File: config.mk
export PLATFORM = asap7
export DESIGN_NAME = pwm_rx
export DESIGN_NICKNAME = d
export VERILOG_FILES = /design/src/rtl/pwm_rx.sv
export SDC_FILE = /design/constraint.sdc
export NUM_CORES = 1
export LEC_CHECK = 0
export BUFFER_PORTS_ARGS = -buffer_cell BUFx2_ASAP7_75t_R
export CAP_MARGIN = 0
export CORE_AREA = 0.8 0.8 7.2 7.4
export CORNER = WC
export CTS_CLUSTER_SIZE = 12
export DETAILED_ROUTE_END_ITERATION = 12
export DIE_AREA = 0 0 8 8.2
export HOLD_SLACK_MARGIN = 8.0
export PLACE_DENSITY_LB_ADDON = 0.12
export SKIP_LAST_GASP = 1
export SLEW_MARGIN = 25
export SYNTH_ARGS = -nofsm -noshare
export SYNTH_HDL_FRONTEND = slang
export SYNTH_SLANG_ARGS = --single-unit
export TNS_END_PERCENT = 100
File: constraint.sdc
# times in ps, capacitances in fF
create_clock -name clk -period 865 [get_ports clk]
set_input_delay 86.5 -clock clk [delete_from_list [all_inputs] [get_ports clk]]
set_output_delay 86.5 -clock clk [all_outputs]
set_load 1 [all_outputs]
File: src/rtl/pwm_rx.sv
// pwm_rx: recovers the duty level of a 2^WIDTH-clock PWM stream and flags bad periods.
// Optional glitch filter on the synchronized input: define PWM_RX_GLITCH_FILTER_EN.
module pwm_rx #(
  parameter int unsigned WIDTH  = 6,
  parameter bit          INVERT = 1'b0
) (
  input  logic             clk,
  input  logic             reset,
  input  logic             pwm_in,
  output logic [WIDTH-1:0] level,
  output logic             valid,
  output logic             period_err,
  output logic             locked
);

  localparam int unsigned PW = WIDTH + 2;
  localparam int unsigned HW = WIDTH + 1;

  localparam logic [PW-1:0] P_ONE = PW'(1);
  localparam logic [HW-1:0] H_ONE = HW'(1);
  localparam logic [PW-1:0] P_NOM = P_ONE << WIDTH;
  localparam logic [PW-1:0] P_TMO = P_ONE << (WIDTH + 1);
  localparam logic [PW-1:0] P_MAX = '1;
  localparam logic [HW-1:0] H_MAX = '1;

  typedef enum logic [1:0] {
    SEEK  = 2'd0,
    TRACK = 2'd1,
    STUCK = 2'd2
  } state_t;

  state_t state_q, state_d;

  logic [1:0]       sync_q;
  logic             synced;
  logic             s_q, s_d;
  logic             s_prev_q;
  logic             rise;
  logic             tmo;

  logic [PW-1:0]    p_cnt_q, p_cnt_d;
  logic [HW-1:0]    h_cnt_q, h_cnt_d;

  logic [WIDTH-1:0] level_q, level_d;
  logic [WIDTH-1:0] meas_lvl;
  logic             valid_q, valid_d;
  logic             err_q, err_d;
  logic             locked_q, locked_d;

  assign synced = sync_q[1];

  always_ff @(posedge clk or posedge reset) begin
    if (reset) begin
      sync_q <= '0;
    end else begin
      sync_q <= {sync_q[0], pwm_in};
    end
  end

`ifdef PWM_RX_GLITCH_FILTER_EN
  logic [1:0] hist_q;
  logic       stable;

  always_ff @(posedge clk or posedge reset) begin
    if (reset) begin
      hist_q <= '0;
    end else begin
      hist_q <= {hist_q[0], synced};
    end
  end

  // Follow the input only once three consecutive samples agree.
  assign stable = (synced == hist_q[0]) && (synced == hist_q[1]);
  assign s_d    = stable ? (synced ^ INVERT) : s_q;
`else
  assign s_d = synced ^ INVERT;
`endif

  always_ff @(posedge clk or posedge reset) begin
    if (reset) begin
      s_q      <= 1'b0;
      s_prev_q <= 1'b0;
    end else begin
      s_q      <= s_d;
      s_prev_q <= s_q;
    end
  end

  assign rise = s_q & ~s_prev_q;
  assign tmo  = (p_cnt_q == P_TMO);

  // The rise cycle itself is the first clock of the new period.
  always_comb begin
    p_cnt_d = p_cnt_q;
    h_cnt_d = h_cnt_q;
    if (rise) begin
      p_cnt_d = P_ONE;
      h_cnt_d = H_ONE;
    end else begin
      if (p_cnt_q != P_MAX) begin
        p_cnt_d = p_cnt_q + P_ONE;
      end
      if (s_q && (h_cnt_q != H_MAX)) begin
        h_cnt_d = h_cnt_q + H_ONE;
      end
    end
  end

  always_ff @(posedge clk or posedge reset) begin
    if (reset) begin
      p_cnt_q <= '0;
      h_cnt_q <= '0;
    end else begin
      p_cnt_q <= p_cnt_d;
      h_cnt_q <= h_cnt_d;
    end
  end

  // High time can only reach 2^WIDTH without a falling edge; clamp to full scale.
  assign meas_lvl = h_cnt_q[WIDTH] ? '1 : h_cnt_q[WIDTH-1:0];

  always_comb begin
    state_d  = state_q;
    level_d  = level_q;
    valid_d  = 1'b0;
    err_d    = 1'b0;
    locked_d = locked_q;
    unique case (state_q)
      SEEK: begin
        if (rise) begin
          state_d = TRACK;
        end else if (tmo) begin
          level_d  = s_q ? '1 : '0;
          valid_d  = 1'b1;
          locked_d = 1'b0;
          state_d  = STUCK;
        end
      end
      TRACK: begin
        if (rise) begin
          if (p_cnt_q == P_NOM) begin
            level_d  = meas_lvl;
            valid_d  = 1'b1;
            locked_d = 1'b1;
          end else begin
            err_d    = 1'b1;
            locked_d = 1'b0;
          end
        end else if (tmo) begin
          level_d  = s_q ? '1 : '0;
          valid_d  = 1'b1;
          locked_d = 1'b0;
          state_d  = STUCK;
        end
      end
      STUCK: begin
        if (rise) begin
          state_d = TRACK;
        end
      end
      default: begin
        state_d = SEEK;
      end
    endcase
  end

  always_ff @(posedge clk or posedge reset) begin
    if (reset) begin
      state_q  <= SEEK;
      level_q  <= '0;
      valid_q  <= 1'b0;
      err_q    <= 1'b0;
      locked_q <= 1'b0;
    end else begin
      state_q  <= state_d;
      level_q  <= level_d;
      valid_q  <= valid_d;
      err_q    <= err_d;
      locked_q <= locked_d;
    end
  end

  assign level      = level_q;
  assign valid      = valid_q;
  assign period_err = err_q;
  assign locked     = locked_q;

endmodule

==> results.sh, run 1 <==
export IMPL_port_buffers=11
export IMPL_setup_violations=0
export IMPL_drt_iter0_drc=38
export IMPL_post_dp_cell_area_um2=26.3
export IMPL_synth_warnings=1
export IMPL_final_cell_mix="DFFASRHQNx1 (30), TIEHIx1 (30), INVx1 (23)"
export IMPL_status="complete, no violations"
export IMPL_pwr_density_cell_nw_per_um2=2810
export IMPL_synth_cells=157
export IMPL_ioPinCount=12
export IMPL_diodes=0
export IMPL_regArea_um2=11.4
export IMPL_fin_util_pct=65.8
export IMPL_cts_max_level=2
export IMPL_cts_tree="done"
export IMPL_fin_nets=198
export IMPL_layout_drive_gt1_share_pct=26.2
export IMPL_dp_cells=235
export IMPL_clkTransAtPathRegs_ps=44
export IMPL_ys_ff_latch=30
export IMPL_timing_final_max_slew_violations=0
export IMPL_viasPerCell=6.40
export IMPL_hold_end="sync_q[0]"
export IMPL_rrSetupSlack_ps=436
export IMPL_grt_pass1_vias=1415
export IMPL_r2r_start="s_q"
export IMPL_std_cell_rows=24
export IMPL_clock_fmax_ghz=2.33
export IMPL_power_leakage_nw=253
export IMPL_critical_path_class="reg -> reg"
export IMPL_worst_hold_slack_ps=31.5
export IMPL_initial_utilization_pct=57.3
export IMPL_ctsResizeCount=0
export IMPL_syn_area_per_cell_um2=0.151
export IMPL_period_share_pct=49.6
export IMPL_fin_cells=243
export IMPL_die_h_um=8.20
export IMPL_worstHoldPathCells=2
export IMPL_ff2ff_path_depth=4
export IMPL_cp_end_kind="flop"
export IMPL_maxCapViolCount=0
export IMPL_cts_root_buf="BUFx2"
export IMPL_hold_violations=0
export IMPL_die_w_um=8
export IMPL_cts_sinks=30
export IMPL_synth_cell_types=31
export IMPL_clock_latency_ps=74
export IMPL_syn2layout_area_growth_pct=14.8
export IMPL_ys_flop_type="DFFASRHQNx1"
export IMPL_vdd_ir_drop_max_mv=0.640
export IMPL_grt_pass1_wl_um=653
export IMPL_netlist_area_um2=23.7
export IMPL_cts_made_buffers=5
export IMPL_ant_nets=0
export IMPL_cts_max_path_buffers=2
export IMPL_drt_pass1_iterations=2
export IMPL_die_area_um2=65.6
export IMPL_maxSlewHeadroom_pct=39.1
export IMPL_min_from="pwm_in"
export IMPL_wl_um=380
export IMPL_hold_path_class="in -> reg"
export IMPL_vias=1556
export IMPL_grt_max_degree=31
export IMPL_critPathMaxFanout=15
export IMPL_setup_tns_ps=0
export IMPL_postCtsHoldBufs=1
export IMPL_final_min_clock_period_ps=429
export IMPL_coreArea_um2=41.3
export IMPL_final_area_um2=27.2
export IMPL_grt_ovfl_total=0
export IMPL_wire_per_inst_um=1.56
export IMPL_hpwl_um=280
export IMPL_multi_input_area_um2=10.3
export IMPL_drcViolationCount=0
export IMPL_fillCellCount=217
export IMPL_track_usage_pct=7.71
export IMPL_final_setup_skew_ps=7.30
export IMPL_rsz0062_at_grt="no"
export IMPL_async_flop_share_pct=100
export IMPL_yosysSeqAreaShare_pct=48.0
export IMPL_critPathLaunchType="flop"
export IMPL_worstMarginPinSlew_ps=195
export IMPL_worstReg2RegEnd="p_cnt_q[3]"
export IMPL_cts_setup_buffers=0
export IMPL_arrival_ps=477
export IMPL_globalplace_congestion=0.533
export IMPL_cp_required_ps=913
==> routing by layer <==
metal / up-vias / global-route usage [%] / routed length [µm]
M6: 0 / 0 / 0
M7: - / 0 / 0
M3: 78 / 16.1 / 196
M1: 583 / - / -
M4: 9 / 2.21 / 31
M2: 886 / 17.0 / 144
M5: 0 / 2.24 / 7
==> critical path, stage by stage, from the launching register on <==
cell         delay (ps)
DFFASRHQNx1         153
INVx5                30
NAND2x1              86
AND5x2               88
OA211x2              44
==> area by class of cell <==
type	count	area share [%]
sequential	30	41.8
multi-input combinational	91	37.8
tap	48	5.15
tie	30	4.83
inverter	25	4.29
timing repair buffer	12	3.22
clock buffer	7	2.84
==> flip-flops by register name (all words and copies together) (netlist names) <==
name,cells
s_prev_q,1
p_cnt_q,8
h_cnt_q,7
period_err,1
sync_q,2
valid,1
level,6
locked,1
state_q,2
s_q,1
==> worst max path at each step <==
stage | startpoint | to | slack, ps | cells past startpoint
floorplan | p_cnt_q[0] | p_cnt_q[3] | 477 | 5
global placement | s_q | p_cnt_q[3] | 450 | 4
detailed placement | s_q | p_cnt_q[3] | 444 | 4
CTS | s_q | p_cnt_q[3] | 438 | 4
global route | s_q | p_cnt_q[3] | 419 | 4
finish | s_q | p_cnt_q[3] | 436 | 4
==> Yosys cell counts (4+ instances only) <==
| cell | number | share of area, % |
|---|---|---|
| INVx1 | 24 | 4.4 |
| OR3x1 | 10 | 3.7 |
| OAI21x1 | 4 | 2.0 |
| DFFASRHQNx1 | 30 | 48 |
| AND2x2 | 6 | 2.2 |
| AO22x2 | 6 | 3.7 |
| AO21x1 | 6 | 2.2 |
| AO22x1 | 6 | 3.3 |
| AND3x1 | 5 | 1.8 |
| AND4x1 | 5 | 2.2 |
| BUFx2 | 7 | 2.2 |
| AOI21x1 | 4 | 2.0 |
| OR4x1 | 4 | 1.7 |
| NAND2x1 | 9 | 3.3 |
| OA211x2 | 5 | 2.5 |
| OA21x2 | 5 | 2.2 |
==> report_power, final <==
part	total, mW	internal, mW	switching [mW]
Combinational	0.0192	0.00985	0.00916
Clock	0.0226	0.0122	0.0105
Sequential	0.0344	0.0297	0.00468
==> cell families (layout without fill, tap and decap cells) <==
kind of cell,count (synthesis),count (layout),share of synthesized area (%)
simple gates,50,50,22.0
flops,30,30,48.0
xor+xnor,3,3,2.03
other cells,1,30,0.185
compound gates,38,38,19.3
buf+inv,35,44,8.37
==> stage by stage <==
| stage | setup WS (ps) | power, mW |
|---|---|---|
| 4_1_cts | 438 | 0.0763 |
| 2_1_floorplan | 477 | 0.0525 |
| 6_report | 436 | 0.0763 |
| 3_3_place_gp | 450 | 0.0535 |
| 5_1_grt | 419 | 0.0792 |
| 3_5_place_dp | 444 | 0.0540 |
Power figures use the tool's default switching activity.
==> inputs of run 2 (changes only) <==
CORE_AREA = 0.8 0.8 7.6 7.8   (was 0.8 0.8 7.2 7.4)
DIE_AREA = 0 0 8.4 8.6   (was 0 0 8 8.2)
clock period = 370 ps   (was 865 ps; I/O delays follow)
==> run 2 against run 1 <==
Combinational power grew to 2.9 times the previous value. Register-to-register slack lost 430 ps. Routed wire length grew 4.5%. Clock power grew 140%. Critical path depth is the same. Worst setup slack lost 430 ps. Final area grew 7.4%. Maximum frequency grew 17%. Sequential power grew 120%. Power grew 140%. Sequential cell count is the same. Critical path type unchanged. Critical endpoint is now h_cnt_q[3].
==> results.sh, run 2 (synthesized netlist as in run 1, its figures left out) <==
export IMPL_status="complete, no violations"
export IMPL_final_min_clock_period_ps=367
export IMPL_diodes=0
export IMPL_cp_slowest_cell="DFFASRHQNx1"
export IMPL_arrival_ps=415
export IMPL_maxSlewHeadroom_pct=38.7
export IMPL_regMostFlops="p_cnt_q"
export IMPL_initial_utilization_pct=52.0
export IMPL_maxCapViolCount=0
export IMPL_cts_tree="done"
export IMPL_final_setup_skew_ps=7.02
export IMPL_grt_pass1_wl_um=678
export IMPL_cts_max_level=2
export IMPL_fin_nets=224
export IMPL_clock_fmax_ghz=2.73
export IMPL_path_cells="OR4x1, AO21x1, XOR2x2, AND2x2"
export IMPL_cts_root_buf="BUFx2"
export IMPL_fin_util_pct=64.1
export IMPL_std_cell_rows=25
export IMPL_use_m3_pct=15.7
export IMPL_timing_final_max_slew_violations=0
export IMPL_ioPinCount=12
export IMPL_path_buf_inv=0
export IMPL_critPathLaunchType="flop"
export IMPL_pwr_density_cell_nw_per_um2=6340
export IMPL_final_cell_mix="BUFx2 (44), DFFASRHQNx1 (30), TIEHIx1 (30)"
export IMPL_globalplace_congestion=0.541
export IMPL_ant_nets=0
export IMPL_power_leakage_nw=287
export IMPL_clkTransAtPathRegs_ps=45
export IMPL_wl_um=397
export IMPL_rsz0062_at_grt="yes"
export IMPL_die_w_um=8.40
export IMPL_grt_ovfl_total=0
export IMPL_cpLargestDelayFamily="flip-flops"
export IMPL_largest_reg_flops=8
export IMPL_critPathMaxFanout=4
export IMPL_hpwl_um=304
export IMPL_slowest_delay_ps=129
export IMPL_cts_max_path_buffers=2
export IMPL_track_usage_pct=7.47
export IMPL_wire_per_inst_um=1.46
export IMPL_hold_violations=0
export IMPL_viasPerCell=5.94
export IMPL_drt_pass1_iterations=2
export IMPL_critical_path_class="reg -> reg"
export IMPL_grt_max_degree=31
export IMPL_fin_cells=272
export IMPL_dp_cells=256
export IMPL_clock_latency_ps=74
export IMPL_grt_pass1_vias=1550
export IMPL_cts_made_buffers=5
export IMPL_grt_m2_usage_pct=16.1
export IMPL_coreArea_um2=45.6
export IMPL_period_share_pct=99.1
export IMPL_layout_drive_gt1_share_pct=35.6
export IMPL_drt_iter0_drc=17
export IMPL_cp_end_kind="flop"
export IMPL_hold_path_class="in -> async"
export IMPL_vdd_ir_drop_max_mv=1.39
export IMPL_port_buffers=11
export IMPL_cts_sinks=30
export IMPL_use_m4_pct=2.72
export IMPL_worstMarginPinSlew_ps=196
export IMPL_setup_violations=0
export IMPL_vias=1615
export IMPL_die_area_um2=72.2
export IMPL_grt_busiest_layer="M2"
export IMPL_cp_required_ps=418
export IMPL_die_h_um=8.60
export IMPL_final_common_cell="BUFx2"
export IMPL_syn2layout_area_growth_pct=23.3
export IMPL_drcViolationCount=0
[run 2: cell types whose count changed in the layout (fill, tap and decap cells not counted)]
cell	delta
AND4x1	-1
AND4x2	+1
BUFx2	+27
BUFx10	-1
BUFx8	+1
[run 2: path summary, 6_finish.rpt]
kind | endpoint | start | depth (start not counted) | slack (ps)
setup / recovery | h_cnt_q[3] | s_q | 4 | 3
hold / removal | level[2] | reset | 3 | 29
setup reg to reg | h_cnt_q[3] | s_q | 4 | 3
hold reg to reg | s_q | sync_q[1] | 1 | 67
max in group asynchronous | p_cnt_q[2] | reset | 3 | 289
min in group clk | sync_q[0] | pwm_in | 4 | 38
[run 2: area by class of cell]
| class | instances | area (µm²) |
|---|---|---|
| tie cells | 30 | 1.31 |
| well taps | 50 | 1.46 |
| repair buffers | 38 | 2.77 |
| multi-input cells | 91 | 10.3 |
| inverters | 25 | 1.17 |
| clock buffers | 8 | 0.816 |
| fillers | 232 | 16.4 |
| flip-flops and latches | 30 | 11.4 |
[run 2: routing by layer]
layer  wire length, µm  vias up
M4                  29        9
M5                   6        0
M1                   -      636
M2                 145      905
M7                   0        -
M6                   0        0
M3                 215       65
[run 2: metrics by stage]
| step | TNS [ps] | area (µm²) | worst slack (ps) | hold slack, ps | power [mW] |
|---|---|---|---|---|---|
| after floorplan | -13.9 | 24.9 | -8.49 | 18.1 | 0.122 |
| after global placement | 0 | 27.8 | 7.45 | 44.4 | 0.129 |
| after detailed placement | 0 | 27.8 | 0.256 | 45.0 | 0.131 |
| after CTS | 0 | 28.9 | 0.0817 | 10.2 | 0.183 |
| after global routing | -12.7 | 29.2 | -7.19 | 33.2 | 0.192 |
| final | 0 | 29.2 | 3.25 | 29.1 | 0.185 |
[run 2: worst reg2reg max path: stages, from the launching register on]
cell and delay, ps:
DFFASRHQNx1 129, OR4x1 82, AO21x1 51, XOR2x2 54, AND2x2 28
[run 2: repair_timing]
| item | 4_1_cts | 5_1_grt |
|---|---|---|
| endpoints found under the setup margin | 2 | 4 |
| setup buffers | 1 | 3 |
| resized for setup | 1 | 0 |
| endpoints found under the hold margin | 31 | 1 |
| hold buffers | 3 | 1 |
| pin swaps | 1 | 4 |
[run 2: report_power, final]
part | switching (mW) | total (mW) | internal (mW)
clock | 0.0245 | 0.0532 | 0.0287
sequential | 0.00674 | 0.0762 | 0.0694
combinational | 0.0274 | 0.0555 | 0.0279
==> inputs of run 3 (changes only) <==
CORE_AREA = 0.8 0.8 8.6 8.8   (was 0.8 0.8 7.6 7.8)
CTS_BUF_LIST = BUFx8_ASAP7_75t_R   (was default)
DIE_AREA = 0 0 9.4 9.6   (was 0 0 8.4 8.6)
==> run 3 against run 2 <==
Via count is 0.68% lower. Register-to-register slack better by 3 ps. Die area is 25% higher. Critical path type unchanged. Largest power group unchanged.
==> results.sh, run 3 (synthesized netlist as in run 1, its figures left out) <==
export IMPL_switching_share_pct=29.6
export IMPL_period_share_pct=98.3
export IMPL_p_sw_uw=59.2
export IMPL_hpwl_um=294
export IMPL_clock_latency_ps=65
export IMPL_drt_iter0_drc=52
export IMPL_clkTransAtPathRegs_ps=20
export IMPL_track_usage_pct=5.96
export IMPL_hold_violations=0
export IMPL_regArea_um2=11.4
export IMPL_drt_pass1_iterations=3
export IMPL_wire_per_inst_um=1.43
export IMPL_std_cell_rows=29
export IMPL_cp_end_kind="flop"
export IMPL_grt_pass1_wl_um=675
export IMPL_maxSlewHeadroom_pct=37.8
export IMPL_pwr_share_clk_pct=35.0
export IMPL_final_min_clock_period_ps=364
export IMPL_port_buffers=11
export IMPL_rsz0062_at_grt="no"
export IMPL_critPathLaunchType="flop"
export IMPL_layout_drive_gt1_share_pct=33.6
export IMPL_critPathMaxFanout=4
export IMPL_die_w_um=9.40
export IMPL_maxCapViolCount=0
export IMPL_drcViolationCount=0
export IMPL_critical_path_class="reg -> reg"
export IMPL_fillCellCount=334
export IMPL_vias=1604
export IMPL_diodes=0
export IMPL_clock_fmax_ghz=2.75
export IMPL_syn2layout_area_growth_pct=24.1
export IMPL_fin_nets=219
export IMPL_grt_max_degree=31
export IMPL_pwr_density_cell_nw_per_um2=6800
export IMPL_cts_sinks=30
export IMPL_die_h_um=9.60
export IMPL_worstMarginPinSlew_ps=199
export IMPL_coreArea_um2=60.9
export IMPL_vdd_ir_drop_max_mv=1.75
export IMPL_p_seq_share_pct=38.2
export IMPL_final_setup_skew_ps=2.97
export IMPL_grt_pass1_vias=1481
export IMPL_cts_made_buffers=5
export IMPL_viasPerCell=5.83
export IMPL_cp_required_ps=408
export IMPL_timing_final_max_slew_violations=0
export IMPL_power_uw=200
export IMPL_cts_max_level=2
export IMPL_globalplace_congestion=0.577
export IMPL_grt_ovfl_total=0
export IMPL_arrival_ps=402
export IMPL_die_area_um2=90.2
export IMPL_largest_reg_flops=8
export IMPL_cts_root_buf="BUFx8"
export IMPL_regMostFlops="p_cnt_q"
export IMPL_setup_violations=0
export IMPL_power_leakage_nw=289
export IMPL_hold_path_class="in -> async"
export IMPL_worst_hold_slack_ps=24.5
export IMPL_pwr_share_comb_pct=26.8
export IMPL_final_common_cell="BUFx2"
export IMPL_wl_um=393
export IMPL_status="complete, no violations"
export IMPL_intPower_uw=140
export IMPL_cts_max_path_buffers=2
export IMPL_ant_nets=0
export IMPL_multi_input_area_um2=10.3
export IMPL_initial_utilization_pct=38.9
export IMPL_cts_tree="done"
export IMPL_final_cell_mix="BUFx2 (33), DFFASRHQNx1 (30), TIEHIx1 (30)"
export IMPL_ff2ff_path_depth=4
export IMPL_ioPinCount=12
==> run 3: changes by cell type in the layout (fill, tap and decap cells not counted), sizes merged <==
cell  delta
INV      +2
BUF      -7
==> run 3: power groups by stage <==
stage          Sequential, mW  Clock, mW  Combinational (mW)
2_1_floorplan          0.0787          0              0.0437
3_3_place_gp           0.0773          0              0.0523
3_5_place_dp           0.0776          0              0.0528
4_1_cts                0.0764     0.0713              0.0533
5_1_grt                0.0772     0.0743              0.0569
6_report               0.0764     0.0700              0.0535
==> run 3: worst paths after layout <==
| check | slack, ps | to | startpoint |
|---|---|---|---|
| worst min-delay path | 24 | sync_q[1] | reset |
| worst max register to register | 6 | p_cnt_q[2] | p_cnt_q[2] |
| worst min register to register | 71 | s_q | sync_q[1] |
| max in group asynchronous | 306 | period_err | reset |
| worst max-delay path | 6 | p_cnt_q[2] | p_cnt_q[2] |
| min in group clk | 26 | sync_q[0] | pwm_in |
==> run 3: routing by layer <==
metal | GRT usage [%] | vias up | wire (µm)
M4 | 2.24 | 8 | 29
M3 | 11.5 | 63 | 189
M1 | - | 627 | -
M7 | 0 | - | 0
M2 | 13.8 | 906 | 166
M5 | 1.79 | 0 | 7
M6 | 0 | 0 | 0
==> run 3: final cells by class <==
type / instances / share of cell area (%)
sequential: 30 / 38.7
clock inverter: 2 / 0.347
tap: 58 / 5.75
timing repair buffer: 33 / 8.18
tie: 30 / 4.46
clock buffer: 6 / 3.57
multi-input combinational: 91 / 35.0
inverter: 25 / 3.97
==> run 3: worst max-delay path, stage by stage, from the launching register on <==
cell	delay, ps
DFFASRHQNx1	102
OR4x1	87
OR4x1	70
OA211x2	59
NOR3x2	17
==> run 3: stage by stage <==
| stage | util, % | setup TNS, ps | worst slack [ps] | instances | cell area [µm²] |
|---|---|---|---|---|---|
| 2_1_floorplan | - | -13.9 | -8.49 | 186 | 24.9 |
| 3_3_place_gp | 46.0 | 0 | 7.74 | 264 | 28.0 |
| 3_5_place_dp | 46.0 | 0 | 3.52 | 264 | 28.0 |
| 4_1_cts | 48.1 | 0 | 1.94 | 274 | 29.3 |
| 5_1_grt | 48.3 | 0 | 0.823 | 275 | 29.4 |
| 6_report | 48.3 | 0 | 6.36 | 275 | 29.4 |
==> run 3: repair_timing <==
| item | in CTS | in global routing |
|---|---|---|
| setup buffers | 0 | 1 |
| endpoints found under the setup margin | 0 | 7 |
| endpoints found under the hold margin | 1 | 0 |
| gates resized for setup | 0 | 1 |
| hold buffers | 2 | 0 |
